--- src/rtl/pi_row_fetcher.sv ---
// rtl/pi_row_fetcher.sv - steps a pi digit engine through one row of indices and writes the settled digits to a row buffer
module pi_row_fetcher #(
  parameter int              N         = 17,
  parameter int              COLS      = 80,
  parameter int              SETTLE    = 16,
  parameter longint unsigned MAX_INDEX = (64'd1 << N) - 64'd1,
  localparam int             AW        = (COLS > 1) ? $clog2(COLS) : 1
) (
  input  logic          clk,
  input  logic          rst_n,
  input  logic          start,
  input  logic          abort,
  input  logic [N-1:0]  base_index,
  output logic          busy,
  output logic          done,
  output logic [N-1:0]  pi_index,
  input  logic [3:0]    pi_digit,
  output logic          wr_en,
  output logic [AW-1:0] wr_addr,
  output logic [3:0]    wr_data
);

  localparam int            SW      = $clog2(SETTLE);
  localparam logic [SW-1:0] SC_LAST = SW'(SETTLE - 1);
  localparam logic [AW-1:0] COL_LAST = AW'(COLS - 1);
  localparam logic [N:0]    MAX_I   = MAX_INDEX[N:0];

  typedef enum logic {
    IDLE  = 1'b0,
    ISSUE = 1'b1
  } state_t;

  state_t        state;
  logic [SW-1:0] sc;
  logic [AW-1:0] col;
  logic          out_of_range;

  // Indices at or beyond MAX_INDEX have no stored digit and are written as 4'hF at once.
  assign out_of_range = ({1'b0, pi_index} >= MAX_I);
  assign busy         = (state == ISSUE);

  // Fetch sequencer: hold each index SETTLE cycles, then write the sampled digit and advance.
  always_ff @(posedge clk or negedge rst_n) begin
    if (!rst_n) begin
      state    <= IDLE;
      sc       <= '0;
      col      <= '0;
      pi_index <= '0;
      wr_en    <= 1'b0;
      wr_addr  <= '0;
      wr_data  <= '0;
      done     <= 1'b0;
    end else begin
      wr_en <= 1'b0;
      done  <= 1'b0;
      case (state)
        IDLE: begin
          if (start && !abort) begin
            state    <= ISSUE;
            pi_index <= base_index;
            sc       <= '0;
            col      <= '0;
          end
        end
        ISSUE: begin
          if (abort) begin
            state <= IDLE;
          end else if (out_of_range || sc == SC_LAST) begin
            wr_en    <= 1'b1;
            wr_addr  <= col;
            wr_data  <= out_of_range ? 4'hF : pi_digit;
            pi_index <= pi_index + 1'b1;
            col      <= col + 1'b1;
            sc       <= '0;
            if (col == COL_LAST) begin
              state <= IDLE;
              done  <= 1'b1;
            end
          end else begin
            sc <= sc + 1'b1;
          end
        end
        default: state <= IDLE;
      endcase
    end
  end

endmodule

--- config.mk ---
export PLATFORM = asap7
export DESIGN_NAME = pi_row_fetcher
export DESIGN_NICKNAME = d
export VERILOG_FILES = /design/src/rtl/pi_row_fetcher.sv
export SDC_FILE = /design/constraint.sdc
export NUM_CORES = 1
export LEC_CHECK = 0
export BUFFER_PORTS_ARGS = -buffer_cell BUFx2_ASAP7_75t_R
export CAP_MARGIN = 5
export CORE_AREA = 1 1 13.3 9.9
export CORNER = WC
export DETAILED_ROUTE_END_ITERATION = 6
export DIE_AREA = 0 0 14.3 10.9
export GPL_TIMING_DRIVEN = 0
export PLACE_DENSITY = 0.59
export SYNTH_ARGS = -nofsm -noshare
export SYNTH_HDL_FRONTEND = slang
export SYNTH_SLANG_ARGS = --single-unit
export TNS_END_PERCENT = 20
--- constraint.sdc ---
# times in ps, capacitances in fF
create_clock -name clk -period 470 [get_ports clk]
set_clock_uncertainty 20 [all_clocks]
set_input_delay 94 -clock clk [delete_from_list [all_inputs] [get_ports clk]]
set_output_delay 94 -clock clk [all_outputs]
set_load 1 [all_outputs]
==> impl_metrics.tcl, run 1 <==
set metrics [dict create \
    status "complete, but fails checks" \
    violations "negative setup slack" \
    switching_share_pct 36.43 \
    reg2reg_depth 6 \
    routed_wl_um 882 \
    grt_pass1_wl_um 1411 \
    drtAntennaViolNets 0 \
    die_w_um 14.30 \
    finalSetupViolCount 1 \
    fin_crit_ps 471.2 \
    worstReg2RegStart "pi_index[14]" \
    diodes 0 \
    gp_congestion 0.5148 \
    dpl.hpwl_um 625.5 \
    grt_overflow 0 \
    final_nets 421 \
    holdPathStages 3 \
    cp_common_cell "OR4x1" \
    drt_iter0_markers 61 \
    ir_worst_vdd_mv 1.688 \
    endpoint_kind "flip-flop" \
    yosys.area.top_type "DFFASRHQNx1" \
    whs_endpoint "pi_index[13]" \
    sequentialPowerShare_pct 42.3 \
    die-height_um 10.90 \
    slowest_delay_ps 113 \
    maxSlewHeadroom_pct 58.86 \
    maxSlewViolCount 0 \
    min_path_type "primary input to flip-flop" \
    drc 0 \
    reg2reg_to "pi_index[14]" \
    placedCellCount 421 \
    critical_path.max_fanout 5 \
    synth-main-ff-cell "DFFASRHQNx1" \
    wl_m3_um 390 \
    async_flop_share_pct 100.0 \
    power_density_nw_per_um2 4532 \
    ys_seq_area_share_pct 43.75 \
    cts_sinks 42 \
    p_comb_share_pct 36.3 \
    synth_cells 261 \
    htreeDepth 2 \
    grt_setup_unrepaired "yes" \
    timing.fmax_mhz 2122 \
    num_rows 32 \
    worstPathRequired_ps 509 \
    synth_most_common_cell "INVx1" \
    tightest_slew_ps 131.6 \
    cts.clk_slew.worst_paths_ps 38 \
    drive_gt1_share_pct 37.28 \
    avgSynthCellArea_sq_um 0.1394 \
    internal-power_mw 0.1375 \
    synth-warning-count 1 \
    finalHoldViolCount 0 \
    firstDrtPassIters 3 \
    synth_seq_cells 42 \
    critPathArrivalTime_ps 510 \
    clk_latency_ps 81 \
    cts_root_buf "BUFx4" \
    initial_core_util_pct 34.36 \
    drv_cap 0 \
    synth.area.top_cells "DFFASRHQNx1 (44%), OAI22x1 (7.2%), INVx1 (5.6%)" \
    io_pins 56 \
    numCtsBuffers 5 \
    place_ws_ps -77.18 \
    grt_pass1_vias 2748 \
    fill_cells 573 \
    hold_start "base_index[13]" \
    multi_input_area_sq_um 17.22 \
    cts_buffer_depth 2 \
    crit_path_top_delay_cell "DFFASRHQNx1" \
    ff2ff_setup_slack_ps -1 \
    fin_ws_ps -1.221 \
    register_area_sq_um 15.92 \
    crit_type "flip-flop to flip-flop" \
    grt_max_degree 43 \
    grt_usage_pct 6.968 \
    start_kind "flip-flop" \
    synth_top_cells_by_count "INVx1 (47), DFFASRHQNx1 (42), AND3x1 (23), OAI22x1 (18)" \
    dieArea_sq_um 155.9 \
    core_sq_um 105.9 \
    wl_per_cell_um 1.913 \
    p_leak_nw 471.8 \
    vias_per_cell 6.694 \
    area_delta_synth_final_pct 31.57 \
    clockPowerShare_pct 21.4 \
    netSwitchingPower_mw 0.07906 \
    port-buffer-count 55 \
    min_period_over_period_pct 100.3 \
    tritoncts "built" \
    instances_no_fill 461 \
    postLayoutCoreUtil_pct 45.21 \
    synth_cell_type_count 29 \
    via_count 3086 \
    drt-m2-wl_um 387 \
    syn_area_sq_um 36.39 \
    wl_m4_um 75 \
    yosysTopAreaCellShare_pct 43.75 \
    crit_chain "OR4x1 > OR4x1 > OAI21x1 > BUFx3 > OA211x2 > OA22x2" \
]
==> sequential cells by signal (all words and copies together), names as in the netlist <==
register,count
pi_index,17
col,7
wr_addr,7
sc,4
wr_data,4
busy,1
done,1
wr_en,1
==> kinds of logic (layout without fill, tap and decap cells) <==
logic type / after synthesis / after routing / synth area share [%]
other cells: 1 / 42 / 0.1202
compound gates: 83 / 83 / 28.00
flops: 42 / 42 / 43.75
buf+inv: 63 / 158 / 9.375
simple gates: 72 / 72 / 18.75
==> power by group through the flow <==
stage               registers (mW)  logic [mW]  clock network (mW)
CTS                         0.0922      0.0738              0.0476
floorplan                   0.0961      0.0429                   0
global route                0.0927      0.0834              0.0503
global placement            0.0983      0.0622                   0
finish                      0.0918      0.0787              0.0465
detailed placement          0.0985      0.0625                   0
==> metrics by stage <==
stage / instance area, sq um / hold slack (ps) / setup TNS [ps] / total power, mW
3_3_place_gp: 44.06 / 62.84 / -1722 / 0.1605
3_5_place_dp: 44.06 / 63.33 / -1956 / 0.1611
4_1_cts: 46.26 / 13.47 / -125.5 / 0.2135
2_1_floorplan: 38.19 / 45.75 / -424.3 / 0.1390
6_report: 47.88 / 15.38 / -1.221 / 0.2170
5_1_grt: 47.88 / 10.80 / -92.40 / 0.2263
==> final cells by class <==
class | instances | share of cell area, %
plain buffers | 14 | 2.741
clock buffers | 6 | 1.218
clock inverters | 2 | 0.3350
inverters | 47 | 4.324
multi-input cells | 155 | 35.96
flip-flops and latches | 42 | 33.25
well taps | 64 | 3.898
tie cells | 42 | 3.837
repair buffers | 89 | 14.43
==> worst max-delay path, delay by kind of cell (launching register included) <==
kind                   cells  cell delay, ps
AOI/OAI and AO/OA          3             131
buffers and inverters      1              50
DFF                        1             113
and+or+nand+nor            2             133
==> metal layers <==
| layer | GRT usage (%) | part of all wire (%) | up-vias |
|---|---|---|---|
| M7 | 0 | 0 | - |
| M6 | 0 | 0 | 0 |
| M5 | 1.936 | 3.2 | 0 |
| M4 | 1.932 | 8.5 | 39 |
| M3 | 12.14 | 44 | 203 |
| M2 | 18.18 | 44 | 1707 |
| M1 | - | - | 1137 |
==> placed cells by master (no fill, tap or decap), types with 6 or more instances in the layout <==
cell type    netlist  final
AOI21x1           16     16
OA211x2           16     16
OR4x1              7      7
AND3x1            23     23
INVx1             47     46
NAND2x1            6      6
OR3x1              7      6
NOR2x1            11     11
BUFx2             11     93
DFFASRHQNx1       42     42
TIEHIx1            1     42
OAI22x1           18     18
AOI22x1            8      8
AO21x1             9      9
==> how the worst max path moves through the flow <==
stage	start	to	slack (ps)	depth (start not counted)
floorplan	pi_index[0]	pi_index[11]	-26	7
global placement	pi_index[0]	pi_index[6]	-70	7
detailed placement	pi_index[0]	pi_index[6]	-77	7
CTS	pi_index[1]	pi_index[14]	-15	8
global route	pi_index[14]	pi_index[14]	-10	6
finish	pi_index[14]	pi_index[14]	-1	6
==> what timing repair did <==
item	4_1_cts	5_1_grt
hold buffers	0	2
pin swaps	5	11
setup buffers	16	14
cloned	0	0
endpoints found under the setup margin	42	35
endpoints found under the hold margin	0	4
resized for setup	10	2
Power figures use the tool's default switching activity.
==> run 2: changes to the inputs <==
--- a/config.mk
+++ b/config.mk
@@ -7,12 +7,12 @@
 export LEC_CHECK = 0
 export BUFFER_PORTS_ARGS = -buffer_cell BUFx2_ASAP7_75t_R
 export CAP_MARGIN = 5
-export CORE_AREA = 1 1 13.3 9.9
+export CORE_AREA = 1 1 12.6 9.3
 export CORNER = WC
 export DETAILED_ROUTE_END_ITERATION = 6
-export DIE_AREA = 0 0 14.3 10.9
+export DIE_AREA = 0 0 13.6 10.3
 export GPL_TIMING_DRIVEN = 0
-export PLACE_DENSITY = 0.59
+export PLACE_DENSITY = 0.65
 export SYNTH_ARGS = -nofsm -noshare
 export SYNTH_HDL_FRONTEND = slang
 export SYNTH_SLANG_ARGS = --single-unit
==> impl_metrics.tcl, run 2 (synthesis results as in run 1) <==
set metrics [dict create \
    top_register "pi_index" \
    numCtsBuffers 5 \
    endpoint_kind "flip-flop" \
    drive_gt1_share_pct 35.81 \
    gp_congestion 0.5352 \
    fin_crit_ps 471.5 \
    largestRegisters "pi_index (17), col (7), wr_addr (7)" \
    placedCellCount 417 \
    start_kind "flip-flop" \
    area_delta_synth_final_pct 30.45 \
    finalHoldViolCount 0 \
    instances_no_fill 451 \
    dpl_cell_area_sq_um 43.94 \
    violations "negative setup slack" \
    use_m4_pct 1.911 \
    grt_pass1_wl_um 1349 \
    place_ws_ps -69.06 \
    status "complete, but fails checks" \
    critical_path.max_fanout 10 \
    routed_wl_um 852 \
    finalSetupViolCount 2 \
    tritoncts "built" \
    core_sq_um 93.60 \
    final_nets 415 \
    slowest_delay_ps 109 \
    vias_per_cell 6.721 \
    min_period_over_period_pct 100.3 \
    cts_sinks 42 \
    use_m3_pct 13.47 \
    grt_overflow 0 \
    grt_pass1_vias 2782 \
    grt_usage_pct 7.512 \
    die_w_um 13.60 \
    fin_ws_ps -1.548 \
    grt_use_m2_pct 19.31 \
    clk_latency_ps 82 \
    dieArea_sq_um 140.1 \
    cts_root_buf "BUFx4" \
    grt_max_degree 43 \
    stdcell_area_sq_um 47.47 \
    timing.fmax_mhz 2121 \
    initial_core_util_pct 38.88 \
    mostFrequentLayoutCells "BUFx2 (85), INVx1 (47), DFFASRHQNx1 (42), TIEHIx1 (42), AND3x1 (23)" \
    drc 0 \
    min_path_type "primary input to asynchronous set/reset pin" \
    ir_worst_vdd_mv 1.476 \
    cts_buffer_depth 2 \
    finalSetupTns_ps -2.384 \
    via_count 3031 \
    crit_path_top_delay_cell "DFFASRHQNx1" \
    power_density_nw_per_um2 4752 \
    critPathArrivalTime_ps 506 \
    dpl.hpwl_um 600.9 \
    grt_setup_unrepaired "yes" \
    crit_type "flip-flop to flip-flop" \
    drv_cap 0 \
    firstDrtPassIters 6 \
    cts.clk_slew.worst_paths_ps 39 \
    largest_reg_flops 17 \
    diodes 0 \
    mostFrequentLayoutCell "BUFx2" \
    htreeDepth 2 \
    num_rows 30 \
    drtAntennaViolNets 0 \
    tightest_slew_ps 131.3 \
    top_usage_layer "M2" \
    die-height_um 10.30 \
    drt_iter0_markers 82 \
    worstPathRequired_ps 504 \
    maxSlewHeadroom_pct 58.97 \
    maxSlewViolCount 0 \
    reg2reg_depth 6 \
    p_leak_nw 471.7 \
    port-buffer-count 55 \
    wl_per_cell_um 1.889 \
    crit_chain "OR4x1 > OR3x2 > OAI21x1 > BUFx3 > AO32x1 > BUFx2" \
    io_pins 56 \
]
-- run 2: path summary, 6_finish.rpt --
kind / from / to / slack (ps)
worst min register to register: wr_addr[2] / wr_addr[2] / 63
max in group asynchronous: rst_n / pi_index[3] / 286
min in group clk: base_index[1] / pi_index[1] / 15
worst max register to register: pi_index[7] / pi_index[11] / -2
worst min-delay path: rst_n / wr_data[2] / 14
worst max-delay path: pi_index[7] / pi_index[11] / -2
-- run 2: area by class of cell --
type	count	area, sq um
plain buffers	14	1.268
clock buffers	7	0.9185
clock inverters	1	0.07290
fillers	531	46.13
inverters	47	2.056
multi-input cells	155	17.03
flip-flops and latches	42	15.92
well taps	60	1.750
tie cells	42	1.837
repair buffers	83	6.619
-- run 2: through the flow --
step / power, mW / util (%) / hold WS (ps)
floorplan: 0.1390 / - / 45.75
global placement: 0.1600 / 46.95 / 62.64
detailed placement: 0.1609 / 46.95 / 62.49
CTS: 0.2238 / 49.61 / 13.42
global route: 0.2344 / 50.72 / 13.81
finish: 0.2256 / 50.72 / 14.26
-- run 2: worst max-delay path, delay by kind of cell (launching register included) --
family / cells / cell delay [ps]
buffers and inverters: 2 / 85
DFF: 1 / 109
and+or+nand+nor: 2 / 142
AOI/OAI and AO/OA: 2 / 87
-- run 2: power by group --
part	internal, mW	leakage, nW	total [mW]	switching, mW
Clock	0.0297	17.8	0.0570	0.0273
Combinational	0.0372	354	0.0764	0.0389
Sequential	0.0810	100	0.0921	0.0110
Total	0.148	472	0.226	0.0773
-- run 2: layer usage --
metal	wire length, um	share of wire [%]
M2	361	42
M3	367	43
M4	89	10
M5	34	4.0
M6	0	0
M7	0	0
-- run 2: what timing repair did --
action                                 in CTS  in global routing
setup buffers                              14                 10
hold buffers                                0                  1
resized for setup                           9                  2
setup endpoints to repair                  41                 38
endpoints found under the hold margin       0                 13
pin swaps                                   8                  7
cloned                                      1                  0
==> run 3: changes to the inputs <==
==> constraint.sdc (replaced) <==
# times in ps, capacitances in fF
create_clock -name clk -period 402 [get_ports clk]
set_clock_uncertainty 20 [all_clocks]
set_input_delay 80.4 -clock clk [delete_from_list [all_inputs] [get_ports clk]]
set_output_delay 80.4 -clock clk [all_outputs]
set_load 1 [all_outputs]
==> impl_metrics.tcl, run 3 (synthesis results as in run 1) <==
set metrics [dict create \
    largest_reg_flops 17 \
    io_pins 56 \
    diodes 0 \
    vias_per_cell 6.811 \
    wl_m3_um 396 \
    top_register "pi_index" \
    dpl.hpwl_um 610.8 \
    power_density_nw_per_um2 5513 \
    drt_iter0_markers 63 \
    initial_core_util_pct 38.88 \
    use_m3_pct 13.41 \
    cts_buffer_depth 2 \
    ir_worst_vdd_mv 1.333 \
    crit_chain "OR4x1 > OR4x1 > OAI21x1 > BUFx3 > OA211x2 > OA22x2" \
    maxSlewViolCount 0 \
    crit_path_top_delay_cell "DFFASRHQNx1" \
    crit_type "flip-flop to flip-flop" \
    mostFrequentLayoutCells "BUFx2 (89), INVx1 (47), DFFASRHQNx1 (42), TIEHIx1 (42), AND3x1 (22)" \
    cts_root_buf "BUFx4" \
    start_kind "flip-flop" \
    p_leak_nw 488.8 \
    via_count 3133 \
    drtAntennaViolNets 0 \
    timing.fmax_mhz 2104 \
    grt_max_degree 43 \
    grt_pass1_wl_um 1397 \
    firstDrtPassIters 4 \
    violations "negative setup slack" \
    numCtsBuffers 5 \
    place_ws_ps -140.8 \
    wl_per_cell_um 1.935 \
    fin_crit_ps 475.4 \
    critical_path.max_fanout 5 \
    die_w_um 13.60 \
    area_delta_synth_final_pct 32.97 \
    finalSetupTns_ps -2321 \
    cp_common_cell "OR4x1" \
    routed_wl_um 890 \
    maxSlewHeadroom_pct 58.40 \
    drt-m2-wl_um 365 \
    slowest_delay_ps 116 \
    use_m4_pct 1.969 \
    gp_congestion 0.5253 \
    num_rows 30 \
    worstPathRequired_ps 442 \
    grt_setup_unrepaired "yes" \
    tritoncts "built" \
    fin_ws_ps -73.38 \
    cts.clk_slew.worst_paths_ps 40 \
    finalHoldViolCount 0 \
    core_sq_um 93.60 \
    die-height_um 10.30 \
    cts_sinks 42 \
    drc 0 \
    min_period_over_period_pct 118.3 \
    top_usage_layer "M2" \
    wl_m4_um 96 \
    instances_no_fill 460 \
    endpoint_kind "flip-flop" \
    drive_gt1_share_pct 37.50 \
    grt_pass1_vias 2897 \
    min_path_type "primary input to flip-flop" \
    port-buffer-count 55 \
    critPathArrivalTime_ps 516 \
    largestRegisters "pi_index (17), col (7), wr_addr (7)" \
    status "complete, but fails checks" \
    grt_usage_pct 7.729 \
    grt_use_m2_pct 20.19 \
    placedCellCount 417 \
    htreeDepth 2 \
    tightest_slew_ps 133.1 \
    drv_cap 0 \
    clk_latency_ps 83 \
    final_nets 424 \
    finalSetupViolCount 43 \
    mostFrequentLayoutCell "BUFx2" \
    fill_cells 519 \
    dieArea_sq_um 140.1 \
    grt_overflow 0 \
]
==> run 3: path summary, 6_finish.rpt <==
kind                                    from           end  slack, ps  cells after the start
worst max-delay path            pi_index[11]  pi_index[14]        -73                      6
worst min-delay path             pi_digit[0]    wr_data[0]        0.6                      3
worst max register to register  pi_index[11]  pi_index[14]        -73                      6
worst min register to register         sc[3]         sc[3]         63                      1
max in group asynchronous              rst_n          done        308                      3
min in group asynchronous              rst_n    wr_data[2]         25                      3
==> run 3: timing repair <==
item,CTS,global route
gates resized for setup,12,7
hold endpoints to repair,3,7
hold buffers,3,5
pin swaps,8,10
endpoints found under the setup margin,43,45
setup buffers,15,11
gates cloned,1,0
==> run 3: final cells by class <==
type	count	area, sq um	share of cell area, %
buffer	14	1.356	2.802
clock buffer	7	0.9185	1.898
clock inverter	1	0.07290	0.1506
inverter	47	2.056	4.248
multi-input combinational	155	17.10	35.34
sequential	42	15.92	32.90
tap	60	1.750	3.616
tie	42	1.837	3.796
timing repair buffer	92	7.377	15.25
==> run 3: through the flow <==
| step | hold slack [ps] | instance area (sq um) | power (mW) | util (%) |
|---|---|---|---|---|
| after floorplan | 32.15 | 38.19 | 0.1625 | - |
| after global placement | 62.59 | 43.94 | 0.1870 | 46.95 |
| after detailed placement | 63.71 | 43.94 | 0.1882 | 46.95 |
| after CTS | 0.4618 | 46.66 | 0.2626 | 49.84 |
| after global routing | 0.3671 | 48.39 | 0.2764 | 51.70 |
| final | 0.6195 | 48.39 | 0.2668 | 51.70 |
==> run 3: critical path, delay by kind of cell (launching register included) <==
family,cells,cell delay (ps)
AOI/OAI and AO/OA,3,132
DFF,1,116
and+or+nand+nor,2,134
buffers and inverters,1,50
==> run 3: routing by layer <==
metal / up-vias / share of wire (%)
M1: 1144 / -
M2: 1736 / 41
M3: 215 / 44
M4: 38 / 11
M5: 0 / 3.5
M6: 0 / 0
M7: - / 0
==> run 3: where the power goes <==
part           switching, mW  internal [mW]  total [mW]  leakage, nW
sequential            0.0127         0.0947       0.107          100
clock                 0.0330         0.0347      0.0678         17.8
combinational         0.0464         0.0448      0.0915          371
total                 0.0921          0.174       0.267          489
